`config.mk`:
```
export PLATFORM = asap7
export DESIGN_NAME = cwait_merge_n_sync
export DESIGN_NICKNAME = d
export VERILOG_FILES = /design/src/rtl/cwait_merge_n_sync.sv
export SDC_FILE = /design/constraint.sdc
export NUM_CORES = 1
export LEC_CHECK = 0
export ABC_AREA = 0
export BUFFER_PORTS_ARGS = -buffer_cell BUFx2_ASAP7_75t_R
export CORE_ASPECT_RATIO = 0.9
export CORE_MARGIN = 2
export CORE_UTILIZATION = 40
export CORNER = WC
export CTS_CLUSTER_SIZE = 16
export DETAILED_ROUTE_END_ITERATION = 16
export SLEW_MARGIN = 0
export SYNTH_ARGS = -nofsm -noshare
export SYNTH_HDL_FRONTEND = slang
export SYNTH_HIERARCHICAL = 1
export SYNTH_MINIMUM_KEEP_SIZE = 0
export SYNTH_SLANG_ARGS = --single-unit
```
`constraint.sdc`:
```
# times in ps, capacitances in fF
create_clock -name clk -period 420 [get_ports clk]
set_input_delay 21 -clock clk [delete_from_list [all_inputs] [get_ports clk]]
set_output_delay 21 -clock clk [all_outputs]
set_load 2 [all_outputs]
```
`src/rtl/cwait_merge_n_sync.sv`:
```
// N-channel wait-merge (join). Each channel feeds its own small FIFO.
// When every enabled FIFO holds a word and the output register can take
// a beat, one word is popped from each enabled FIFO. The words are
// concatenated into a registered beat, with channel 0 in the LSBs.

// Per-channel FIFO. Full and empty are derived from read and write
// pointers that carry one extra wrap bit.
module cwait_merge_n_sync_fifo #(
    parameter int DW    = 32,
    parameter int DEPTH = 2
) (
    input  logic          clk,
    input  logic          rst,
    input  logic          push,
    input  logic [DW-1:0] din,
    input  logic          pop,
    output logic [DW-1:0] dout,
    output logic          full,
    output logic          empty
);
    localparam int AW = $clog2(DEPTH);

    logic [DW-1:0] mem [DEPTH];
    logic [AW:0]   wr_ptr;
    logic [AW:0]   rd_ptr;

    // Storage write. The contents need no reset because the pointers
    // decide which entries are valid.
    always_ff @(posedge clk) begin
        if (push) mem[wr_ptr[AW-1:0]] <= din;
    end

    // Pointer update. Pointers wrap naturally modulo 2*DEPTH.
    always_ff @(posedge clk) begin
        if (rst) begin
            wr_ptr <= '0;
            rd_ptr <= '0;
        end else begin
            if (push) wr_ptr <= wr_ptr + 1'b1;
            if (pop)  rd_ptr <= rd_ptr + 1'b1;
        end
    end

    assign dout  = mem[rd_ptr[AW-1:0]];
    assign empty = (wr_ptr == rd_ptr);
    assign full  = (wr_ptr[AW] != rd_ptr[AW]) &&
                   (wr_ptr[AW-1:0] == rd_ptr[AW-1:0]);
endmodule

module cwait_merge_n_sync #(
    parameter int N_CH  = 2,
    parameter int DW    = 32,
    parameter int DEPTH = 2,
    parameter int CNT_W = 16
) (
    input  logic               clk,
    input  logic               rst,
    input  logic [N_CH-1:0]    i_drive,
    input  logic [N_CH*DW-1:0] i_data,
    output logic [N_CH-1:0]    o_free,
    input  logic [N_CH-1:0]    i_chanMask,
    output logic               o_driveNext,
    output logic [N_CH*DW-1:0] o_data,
    output logic [N_CH-1:0]    o_laneMask,
    input  logic               i_freeNext,
    output logic [CNT_W-1:0]   o_mergeCount
);
    logic [N_CH-1:0]         full;
    logic [N_CH-1:0]         empty;
    logic [N_CH-1:0]         push;
    logic [N_CH-1:0]         pop;
    logic [N_CH-1:0][DW-1:0] head;
    logic [N_CH*DW-1:0]      merged;
    logic                    slot_free;
    logic                    all_ready;
    logic                    join_fire;

    // o_free depends only on registered FIFO state. A full FIFO refuses a
    // push even when it is popped on the same edge, so there is no path
    // from i_freeNext to o_free.
    assign o_free = ~full;
    assign push   = i_drive & ~full;
    assign pop    = join_fire ? i_chanMask : '0;

    for (genvar k = 0; k < N_CH; k++) begin : g_lane
        cwait_merge_n_sync_fifo #(.DW(DW), .DEPTH(DEPTH)) u_fifo (
            .clk   (clk),
            .rst   (rst),
            .push  (push[k]),
            .din   (i_data[k*DW +: DW]),
            .pop   (pop[k]),
            .dout  (head[k]),
            .full  (full[k]),
            .empty (empty[k])
        );
    end

    // A disabled channel never blocks the join. An all-zero mask never joins.
    assign slot_free = !o_driveNext || i_freeNext;
    assign all_ready = &(~i_chanMask | ~empty);
    assign join_fire = (|i_chanMask) && all_ready && slot_free;

    // Assemble the next beat. Disabled lanes read as zero.
    always_comb begin
        merged = '0;
        for (int k = 0; k < N_CH; k++) begin
            if (i_chanMask[k]) merged[k*DW +: DW] = head[k];
        end
    end

    // Output beat register. Data and mask hold while a beat is stalled or
    // after it drains.
    always_ff @(posedge clk) begin
        if (rst) begin
            o_driveNext <= 1'b0;
            o_data      <= '0;
            o_laneMask  <= '0;
        end else if (join_fire) begin
            o_driveNext <= 1'b1;
            o_data      <= merged;
            o_laneMask  <= i_chanMask;
        end else if (i_freeNext) begin
            o_driveNext <= 1'b0;
        end
    end

    // Count completed downstream handshakes. The counter wraps naturally.
    always_ff @(posedge clk) begin
        if (rst)                            o_mergeCount <= '0;
        else if (o_driveNext && i_freeNext) o_mergeCount <= o_mergeCount + CNT_W'(1);
    end
endmodule

```
==> results.sh, run 1 <==
export IMPL_status="finished with violations"
export IMPL_violations="setup timing"
export IMPL_hold_violations_final=0
export IMPL_cap_viol_max_count=0
export IMPL_cts_buffers_inserted=28
export IMPL_wirelength_mm=3.33
export IMPL_rr_worst_depth=7
export IMPL_dp_final_hpwl_mm=2.19
export IMPL_grt_pass1_wl_mm=5.11
export IMPL_num_nets_final=1643
export IMPL_synth_cell_types=30
export IMPL_io_pin_count=156
export IMPL_clock_power_share_pct=24.2
export IMPL_m4RoutedLength_um=299
export IMPL_wire_per_inst_um=1.94
export IMPL_final_core_util_pct=54.1
export IMPL_synthTopCellsByArea="DFFHQNx1_ASAP7_75t_R 45%, OA21x2_ASAP7_75t_R 7.8%, AND3x1_ASAP7_75t_R 6.5%"
export IMPL_final_antenna_net_count=0
export IMPL_synth_cell_area_sq_um=143
export IMPL_worst_endpoint_arrival_ps=577
export IMPL_tritoncts="done"
export IMPL_postLayoutCellArea_sq_um=188
export IMPL_worstSkewPairLatency_ps=144
export IMPL_critPathLaunchType="flip-flop"
export IMPL_grt_start_max_net_pins=65
export IMPL_global_route_overflow_total=0
export IMPL_fmax_ghz=2.26
export IMPL_drc=0
export IMPL_clk_sink_count=221
export IMPL_core_rowCount=65
export IMPL_min_delay_path_depth=6
export IMPL_ys_seq_elements=221
export IMPL_p_leak_uw=2.47
export IMPL_drt_initial_drc_count=225
export IMPL_start_util_pct=41.0
export IMPL_finalWorstSetupSlack_ps=-23.1
export IMPL_first_drt_pass_iteration_count=3
export IMPL_core_area_sq_um=348
export IMPL_post_synthesis_net_count=1200
export IMPL_critPathRequiredTime_ps=554
export IMPL_cellInternalPower_uw=1190
export IMPL_timing_worst_slew_pin_value_ps=218
export IMPL_peakVddDrop_mv=2.47
export IMPL_power_density_cell_area_nw_per_um2=8750
export IMPL_crit_type="flip-flop to flip-flop"
export IMPL_max_slew_margin_rel_pct=31.9
export IMPL_die_height_um=21.9
export IMPL_final_estimated_routing_congestion_in_global_placement=0.545
export IMPL_die_w_um=23.9
export IMPL_fin_crit_ps=443
export IMPL_root_buffer_cell="BUFx4_ASAP7_75t_R"
export IMPL_worstSetupEndpointType="flip-flop"
export IMPL_cpMaxStageDelayCell="DFFHQNx1_ASAP7_75t_R"
export IMPL_mostFrequentLayoutCell="BUFx2_ASAP7_75t_R"
export IMPL_final_setup_skew_ps=11.5
export IMPL_synth_yosys_warnings=34
export IMPL_ratio_of_final_minimum_period_to_clock_period_pct=105
export IMPL_setup_tns_ps=-899
export IMPL_synth_avg_cell_area_sq_um=0.126
export IMPL_detailed_place_area_sq_um=159
export IMPL_power_net_switching_uw=454
export IMPL_areaGrowthSynthToFinish_pct=31.9
export IMPL_unrepaired_setup_endpoints_after_global_routing="true"
export IMPL_track_usage_pct=7.33
export IMPL_path_cells="XNOR2x2, AND2x4, AND2x4, OR4x1, BUFx6f, AO32x1, AND2x2"
export IMPL_synth_cells=1129
export IMPL_cts_max_level=1
export IMPL_report_final_slew_viol_count=0
export IMPL_via_count=11100
export IMPL_total_power_uw=1650
export IMPL_clk_pin_slew_worst_paths_ps=23
export IMPL_max_clock_path_buffers=3
export IMPL_num_antenna_cells=0
export IMPL_swShare_pct=27.6
export IMPL_whs_ps=11.4
export IMPL_cp_common_cell="AND2x4_ASAP7_75t_R"
export IMPL_seqPwrFrac_pct=44.4
export IMPL_final_layout_size_suffix_gt1_share_pct=53.5
export IMPL_synth_area_leader_cell="DFFHQNx1_ASAP7_75t_R"
export IMPL_worstPathMaxFanout=24
export IMPL_worst_hold_path_type="input port to flip-flop"
export IMPL_layout_cells_most_common_list="458 x BUFx2_ASAP7_75t_R, 219 x DFFHQNx1_ASAP7_75t_R, 156 x INVx1_ASAP7_75t_R, 109 x OA21x2_ASAP7_75t_R, 104 x AND3x1_ASAP7_75t_R"
export IMPL_vias_per_instance=6.45
export IMPL_crit_path_max_cell_delay_ps=90
export IMPL_comb_power_share_pct=31.4
export IMPL_synth_largest_type_area_fraction_pct=45.2
export IMPL_number_of_global_route_vias_before_repair=10100
export IMPL_finalSetupViolCount=68
export IMPL_buffer_ports_inserted=155
export IMPL_m3RoutedLength_mm=1.46
export IMPL_synth_yosys_seq_area_share_pct=45.2
export IMPL_m2Wirelength_mm=1.40
export IMPL_design_die_area_sq_um=524
## cells in the mapped netlist
cell type / n
AND5x1_ASAP7_75t_R: 4
INVx1_ASAP7_75t_R: 161
AO21x1_ASAP7_75t_R: 93
OA21x2_ASAP7_75t_R: 109
AND3x1_ASAP7_75t_R: 106
AND4x1_ASAP7_75t_R: 6
AND2x4_ASAP7_75t_R: 2
BUFx12f_ASAP7_75t_R: 6
NOR2x1_ASAP7_75t_R: 74
DFFHQNx1_ASAP7_75t_R: 221
XOR2x2_ASAP7_75t_R: 2
AO21x2_ASAP7_75t_R: 40
OR4x1_ASAP7_75t_R: 6
XNOR2x2_ASAP7_75t_R: 9
OR3x1_ASAP7_75t_R: 8
BUFx6f_ASAP7_75t_R: 3
BUFx4f_ASAP7_75t_R: 1
BUFx2_ASAP7_75t_R: 49
AOI221x1_ASAP7_75t_R: 1
OAI21x1_ASAP7_75t_R: 5
INVx2_ASAP7_75t_R: 2
OR5x1_ASAP7_75t_R: 1
BUFx3_ASAP7_75t_R: 21
OA31x2_ASAP7_75t_R: 5
OA211x2_ASAP7_75t_R: 1
OR2x2_ASAP7_75t_R: 7
NAND2x1_ASAP7_75t_R: 70
AOI21x1_ASAP7_75t_R: 1
AND2x2_ASAP7_75t_R: 83
AO32x1_ASAP7_75t_R: 32
## state kept, by name (all words and copies together) (netlist names), named ones only
signal                cells
o_data                   64
g_lane.u_fifo/rd_ptr      4
g_lane.u_fifo/wr_ptr      4
o_mergeCount             16
g_lane.u_fifo/mem       128
o_driveNext               1
o_laneMask                2
## per-stage QoR
step | setup WS, ps | std cells
after CTS | -15.7 | 1708
final | -23.1 | 1721
after detailed placement | -11.0 | 1389
after global routing | -33.2 | 1721
after global placement | -6.77 | 1389
after floorplan | -16.4 | 1129
## worst max-delay path: cells and delay by family, from the launching register on
kind            cells  cell delay (ps)
simple gates        4              170
flops               1               90
xor+xnor            1               62
compound gates      1               56
buf+inv             1               50
## timing repair
action                     4_1_cts  5_1_grt
cloned                           0        7
pin swaps                        0       14
setup buffers                    0        4
hold buffers                   270        2
setup endpoints to repair      105      174
hold endpoints to repair       164       32
gates resized for setup         11       31
## final cells by class
type | instances | area (sq um)
multi-input combinational | 667 | 66.8
tap | 130 | 3.79
fill | 1838 | 160
sequential | 221 | 64.5
timing repair buffer | 491 | 39.1
clock buffer | 49 | 6.75
inverter | 163 | 7.28
## power by group through the flow
stage	logic, uW	registers [uW]	clock network (uW)
floorplan	406	743	0
global placement	461	748	0
detailed placement	464	748	0
CTS	502	731	404
global route	546	736	423
finish	518	731	398
## kinds of logic after synthesis
kind of cell | count (synthesis) | share of synthesized area, %
simple gates | 367 | 22.8
flops | 221 | 45.2
xor+xnor | 11 | 1.24
compound gates | 287 | 20.5
buf+inv | 243 | 10.3
## final timing paths
path / slack (ps) / end / start
worst max-delay path: -23 / o_data[15]$_SDFFE_PP0P_ / g_lane[1].u_fifo/wr_ptr[1]$_SDFFE_PP0P_
worst min-delay path: 11 / g_lane[1].u_fifo/mem[1][21]$_DFFE_PP_ / i_data[53]
worst max register to register: -23 / o_data[15]$_SDFFE_PP0P_ / g_lane[1].u_fifo/wr_ptr[1]$_SDFFE_PP0P_
worst min register to register: 95 / o_mergeCount[11]$_SDFFE_PP0P_ / o_mergeCount[11]$_SDFFE_PP0P_
## routing by layer
layer / GRT usage, % / part of all wire (%) / vias to the layer above
M1: - / - / 4561
M2: 17.8 / 42 / 5906
M3: 13.5 / 44 / 500
M4: 2.42 / 9.0 / 136
M5: 2.23 / 4.9 / 4
M6: 0 / 0 / 0
M7: 0 / 0 / -
Note: power is estimated with default switching activity, not from simulation.
==> run 2: changes to the inputs <==
--- a/config.mk
+++ b/config.mk
@@ -13,6 +13,7 @@
 export CORNER = WC
 export CTS_CLUSTER_SIZE = 16
 export DETAILED_ROUTE_END_ITERATION = 16
+export SKIP_CTS_REPAIR_TIMING = 1
 export SLEW_MARGIN = 0
 export SYNTH_ARGS = -nofsm -noshare
 export SYNTH_HDL_FRONTEND = slang
==> results.sh, run 2 (synthesis results as in run 1) <==
export IMPL_setup_tns_ps=-869
export IMPL_start_util_pct=41.0
export IMPL_num_antenna_cells=0
export IMPL_max_slew_margin_rel_pct=28.1
export IMPL_max_clock_path_buffers=3
export IMPL_track_usage_pct=6.84
export IMPL_cap_viol_max_count=0
export IMPL_violations="setup timing"
export IMPL_m4RoutedLength_um=330
export IMPL_finalSetupViolCount=77
export IMPL_die_w_um=23.9
export IMPL_fin_crit_ps=439
export IMPL_wirelength_mm=3.39
export IMPL_m2Wirelength_mm=1.40
export IMPL_final_estimated_routing_congestion_in_global_placement=0.545
export IMPL_via_count=11200
export IMPL_critPathRequiredTime_ps=554
export IMPL_final_core_util_pct=54.4
export IMPL_nFillCells=1834
export IMPL_die_height_um=21.9
export IMPL_layout_cells_most_common_list="465 x BUFx2_ASAP7_75t_R, 219 x DFFHQNx1_ASAP7_75t_R, 156 x INVx1_ASAP7_75t_R, 109 x OA21x2_ASAP7_75t_R, 105 x AND3x1_ASAP7_75t_R"
export IMPL_unrepaired_setup_endpoints_after_global_routing="true"
export IMPL_vias_per_instance=6.51
export IMPL_crit_type="flip-flop to flip-flop"
export IMPL_detailed_place_area_sq_um=159
export IMPL_cts_max_level=1
export IMPL_first_drt_pass_iteration_count=3
export IMPL_design_die_area_sq_um=524
export IMPL_report_final_slew_viol_count=0
export IMPL_worstSetupEndpointType="flip-flop"
export IMPL_p_leak_uw=2.49
export IMPL_peakVddDrop_mv=2.41
export IMPL_status="finished with violations"
export IMPL_hold_violations_final=0
export IMPL_postLayoutCellArea_sq_um=189
export IMPL_num_nets_final=1650
export IMPL_worstPathMaxFanout=24
export IMPL_fmax_ghz=2.28
export IMPL_worst_hold_path_type="input port to flip-flop"
export IMPL_io_pin_count=156
export IMPL_final_setup_skew_ps=11.2
export IMPL_crit_path_max_cell_delay_ps=89
export IMPL_cpMaxStageDelayCell="DFFHQNx1_ASAP7_75t_R"
export IMPL_cts_buffers_inserted=28
export IMPL_dp_cells=1389
export IMPL_instances_no_fill=1728
export IMPL_cp_common_cell="AND2x4_ASAP7_75t_R"
export IMPL_drt_initial_drc_count=217
export IMPL_final_antenna_net_count=0
export IMPL_finalWorstSetupSlack_ps=-19.0
export IMPL_final_layout_size_suffix_gt1_share_pct=53.7
export IMPL_root_buffer_cell="BUFx4_ASAP7_75t_R"
export IMPL_dp_final_hpwl_mm=2.19
export IMPL_buffer_ports_inserted=155
export IMPL_worst_endpoint_arrival_ps=573
export IMPL_grt_start_max_net_pins=65
export IMPL_worstSkewPairLatency_ps=144
export IMPL_global_route_overflow_total=0
export IMPL_core_area_sq_um=348
export IMPL_grt_pass1_wl_mm=4.69
export IMPL_post_place_ws_ps=-11.0
export IMPL_critPathLaunchType="flip-flop"
export IMPL_clk_pin_slew_worst_paths_ps=23
export IMPL_m3RoutedLength_mm=1.49
export IMPL_tritoncts="done"
export IMPL_areaGrowthSynthToFinish_pct=32.6
export IMPL_core_rowCount=65
export IMPL_power_density_cell_area_nw_per_um2=8740
export IMPL_ratio_of_final_minimum_period_to_clock_period_pct=105
export IMPL_drc=0
export IMPL_path_cells="XNOR2x2, AND2x4, AND2x4, OR4x1, BUFx6f, AO32x1, AND2x2"
export IMPL_mostFrequentLayoutCell="BUFx2_ASAP7_75t_R"
export IMPL_largest_register_ff_count=128
export IMPL_timing_worst_slew_pin_value_ps=230
export IMPL_clk_sink_count=221
export IMPL_number_of_global_route_vias_before_repair=8696
export IMPL_wire_per_inst_um=1.96
run 2: cell count changes in the layout (fill, tap and decap cells not counted), moves of 2 or more:
cell / delta
BUFx4f_ASAP7_75t_R: -5
BUFx6f_ASAP7_75t_R: +3
BUFx12f_ASAP7_75t_R: +2
BUFx2_ASAP7_75t_R: +7
run 2: path summary, 6_finish.rpt:
| kind | start | end | slack (ps) | cells after the start |
|---|---|---|---|---|
| setup / recovery | g_lane[1].u_fifo/rd_ptr[1]$_SDFFE_PP0P_ | o_data[23]$_SDFFE_PP0P_ | -19 | 7 |
| hold / removal | i_chanMask[1] | o_laneMask[0]$_SDFFE_PP0P_ | 8 | 6 |
| setup reg to reg | g_lane[1].u_fifo/rd_ptr[1]$_SDFFE_PP0P_ | o_data[23]$_SDFFE_PP0P_ | -19 | 7 |
| hold reg to reg | o_mergeCount[11]$_SDFFE_PP0P_ | o_mergeCount[11]$_SDFFE_PP0P_ | 95 | 1 |
run 2: cell type report:
class	count	area (sq um)	area share (%)
Sequential cell	221	64.5	34.1
Multi-Input combinational cell	667	66.8	35.3
Timing Repair Buffer	498	40.0	21.1
Tap cell	130	3.79	2.00
Clock buffer	49	6.75	3.57
Inverter	163	7.28	3.85
run 2: worst max-delay path: cells and delay by family, from the launching register on:
kind / cells / cell delay, ps
and+or+nand+nor: 4 / 168
DFF: 1 / 89
xor gates and xnor gates: 1 / 62
AOI/OAI and AO/OA: 1 / 54
buffers and inverters: 1 / 49
run 2: where the power goes:
| group | switching [uW] | internal [uW] | total (uW) | leakage [uW] |
|---|---|---|---|---|
| Clock | 173 | 226 | 400 | 0.120 |
| Combinational | 229 | 292 | 523 | 1.74 |
| Sequential | 55.2 | 675 | 731 | 0.627 |
run 2: routing by layer:
layer / vias to the layer above / share of wire (%) / global-route usage [%]
M7: - / 0 / 0
M2: 5974 / 41 / 16.7
M6: 0 / 0 / 0
M1: 4575 / - / -
M4: 136 / 9.7 / 2.99
M3: 561 / 44 / 11.8
M5: 2 / 4.7 / 2.27
run 2: metrics by stage:
step                power, uW  hold WS [ps]
floorplan                1150          12.3
global placement         1210          61.3
detailed placement       1210          61.8
CTS                      1600         -97.6
global route             1710          2.80
finish                   1650          8.05
==> run 3: changes to the inputs <==
--- a/config.mk
+++ b/config.mk
@@ -7,12 +7,15 @@
 export LEC_CHECK = 0
 export ABC_AREA = 0
 export BUFFER_PORTS_ARGS = -buffer_cell BUFx2_ASAP7_75t_R
+export CAP_MARGIN = 20
 export CORE_ASPECT_RATIO = 0.9
 export CORE_MARGIN = 2
-export CORE_UTILIZATION = 40
+export CORE_UTILIZATION = 52
 export CORNER = WC
 export CTS_CLUSTER_SIZE = 16
 export DETAILED_ROUTE_END_ITERATION = 16
+export GPL_TIMING_DRIVEN = 0
+export PLACE_DENSITY = 0.78
 export SKIP_CTS_REPAIR_TIMING = 1
 export SLEW_MARGIN = 0
 export SYNTH_ARGS = -nofsm -noshare
==> results.sh, run 3 (synthesis results as in run 1) <==
export IMPL_m2Wirelength_mm=1.34
export IMPL_max_slew_margin_rel_pct=59.8
export IMPL_nFillCells=1232
export IMPL_dp_final_hpwl_mm=2.29
export IMPL_fin_crit_ps=466
export IMPL_final_layout_size_suffix_gt1_share_pct=55.1
export IMPL_cap_viol_max_count=0
export IMPL_worstPathMaxFanout=7
export IMPL_postLayoutCellArea_sq_um=196
export IMPL_total_power_uw=1690
export IMPL_clk_sink_count=221
export IMPL_num_antenna_cells=0
export IMPL_crit_path_max_cell_delay_ps=100
export IMPL_unrepaired_setup_endpoints_after_global_routing="true"
export IMPL_cpMaxStageDelayCell="DFFHQNx1_ASAP7_75t_R"
export IMPL_buffer_ports_inserted=155
export IMPL_global_route_overflow_total=0
export IMPL_report_final_slew_viol_count=0
export IMPL_crit_type="flip-flop to flip-flop"
export IMPL_tritoncts="done"
export IMPL_start_util_pct=53.3
export IMPL_drc=0
export IMPL_core_area_sq_um=268
export IMPL_die_w_um=21.5
export IMPL_vias_per_instance=6.73
export IMPL_design_die_area_sq_um=423
export IMPL_setup_tns_ps=-5162
export IMPL_worstSkewPairLatency_ps=141
export IMPL_critPathLaunchType="flip-flop"
export IMPL_cp_common_cell="BUFx12f_ASAP7_75t_R"
export IMPL_io_pin_count=156
export IMPL_final_antenna_net_count=0
export IMPL_wire_per_inst_um=2.07
export IMPL_timing_worst_slew_pin_value_ps=129
export IMPL_cts_buffers_inserted=27
export IMPL_peakVddDrop_mv=3.34
export IMPL_finalWorstSetupSlack_ps=-45.7
export IMPL_critPathRequiredTime_ps=555
export IMPL_finalSetupViolCount=198
export IMPL_wirelength_mm=3.64
export IMPL_root_buffer_cell="BUFx4_ASAP7_75t_R"
export IMPL_detailed_place_area_sq_um=161
export IMPL_hold_violations_final=0
export IMPL_status="finished with violations"
export IMPL_layout_cells_most_common_list="485 x BUFx2_ASAP7_75t_R, 221 x DFFHQNx1_ASAP7_75t_R, 157 x INVx1_ASAP7_75t_R, 109 x OA21x2_ASAP7_75t_R, 105 x AND3x1_ASAP7_75t_R"
export IMPL_grt_pass1_wl_mm=4.67
export IMPL_worstSetupEndpointType="flip-flop"
export IMPL_critical_path_top_delay_family="buffers and inverters"
export IMPL_worst_endpoint_arrival_ps=600
export IMPL_drt_initial_drc_count=192
export IMPL_clk_pin_slew_worst_paths_ps=23
export IMPL_m4RoutedLength_um=453
export IMPL_violations="setup timing"
export IMPL_final_estimated_routing_congestion_in_global_placement=0.556
export IMPL_cts_max_level=1
export IMPL_via_count=11800
export IMPL_power_density_cell_area_nw_per_um2=8620
export IMPL_final_setup_skew_ps=10.6
export IMPL_first_drt_pass_iteration_count=4
export IMPL_areaGrowthSynthToFinish_pct=37.1
export IMPL_grt_start_max_net_pins=13
export IMPL_die_height_um=19.7
export IMPL_core_rowCount=57
export IMPL_path_cells="BUFx3, XOR2x2, AND2x2, INVx2, AND2x4, BUFx6f, AND2x4, BUFx12f, BUFx12f, BUFx12f, AO21x2"
export IMPL_p_leak_uw=2.64
export IMPL_m3RoutedLength_mm=1.67
export IMPL_num_nets_final=1703
export IMPL_fmax_ghz=2.15
export IMPL_mostFrequentLayoutCell="BUFx2_ASAP7_75t_R"
export IMPL_ratio_of_final_minimum_period_to_clock_period_pct=111
export IMPL_post_place_ws_ps=-46.1
export IMPL_track_usage_pct=8.46
export IMPL_critPathBufInv=6
export IMPL_largest_register_ff_count=128
export IMPL_instances_no_fill=1759
export IMPL_max_clock_path_buffers=3
export IMPL_number_of_global_route_vias_before_repair=9077
export IMPL_dp_cells=1398
export IMPL_worst_hold_path_type="input port to flip-flop"
-- run 3: stage by stage --
| step | hold slack, ps | util [%] |
|---|---|---|
| 2_1_floorplan | 12.3 | - |
| 3_3_place_gp | 61.1 | 60.2 |
| 6_report | 8.92 | 73.1 |
| 5_1_grt | 2.09 | 73.1 |
| 4_1_cts | -91.6 | 62.5 |
| 3_5_place_dp | 61.7 | 60.2 |
-- run 3: path summary, 6_finish.rpt --
path	start	endpoint	slack (ps)	depth (start not counted)
setup / recovery	g_lane[0].u_fifo/wr_ptr[1]$_SDFFE_PP0P_	g_lane[0].u_fifo/mem[0][0]$_DFFE_PP_	-46	11
setup reg to reg	g_lane[0].u_fifo/wr_ptr[1]$_SDFFE_PP0P_	g_lane[0].u_fifo/mem[0][0]$_DFFE_PP_	-46	11
hold / removal	i_freeNext	o_mergeCount[1]$_SDFFE_PP0P_	9	5
hold reg to reg	o_mergeCount[11]$_SDFFE_PP0P_	o_mergeCount[11]$_SDFFE_PP0P_	92	1
-- run 3: worst reg2reg max path, stage by stage, from the launching register on --
cell	delay, ps
DFFHQNx1_ASAP7_75t_R	100
BUFx3_ASAP7_75t_R	42
XOR2x2_ASAP7_75t_R	46
AND2x2_ASAP7_75t_R	30
INVx2_ASAP7_75t_R	14
AND2x4_ASAP7_75t_R	31
BUFx6f_ASAP7_75t_R	30
AND2x4_ASAP7_75t_R	37
BUFx12f_ASAP7_75t_R	34
BUFx12f_ASAP7_75t_R	32
BUFx12f_ASAP7_75t_R	27
AO21x2_ASAP7_75t_R	36
-- run 3: final cells by class --
cell class | count | area, sq um | area share (%)
multi-input combinational | 665 | 66.9 | 34.2
sequential | 221 | 64.4 | 33.0
timing repair buffer | 478 | 38.5 | 19.7
buffer | 76 | 8.79 | 4.50
inverter | 163 | 7.23 | 3.70
clock buffer | 41 | 6.23 | 3.18
tap | 114 | 3.32 | 1.70
clock inverter | 1 | 0.0729 | 0.0373
-- run 3: per-layer routing --
metal	GRT usage, %	vias to the layer above
M2	19.8	6153
M3	15.7	862
M4	3.26	151
M6	0	0
M1	-	4673
M5	2.70	2
M7	0	-
-- run 3: where the power goes --
group,internal [uW],switching [uW],total (uW)
logic,321,248,571
registers,675,56.5,732
clock network,216,167,383
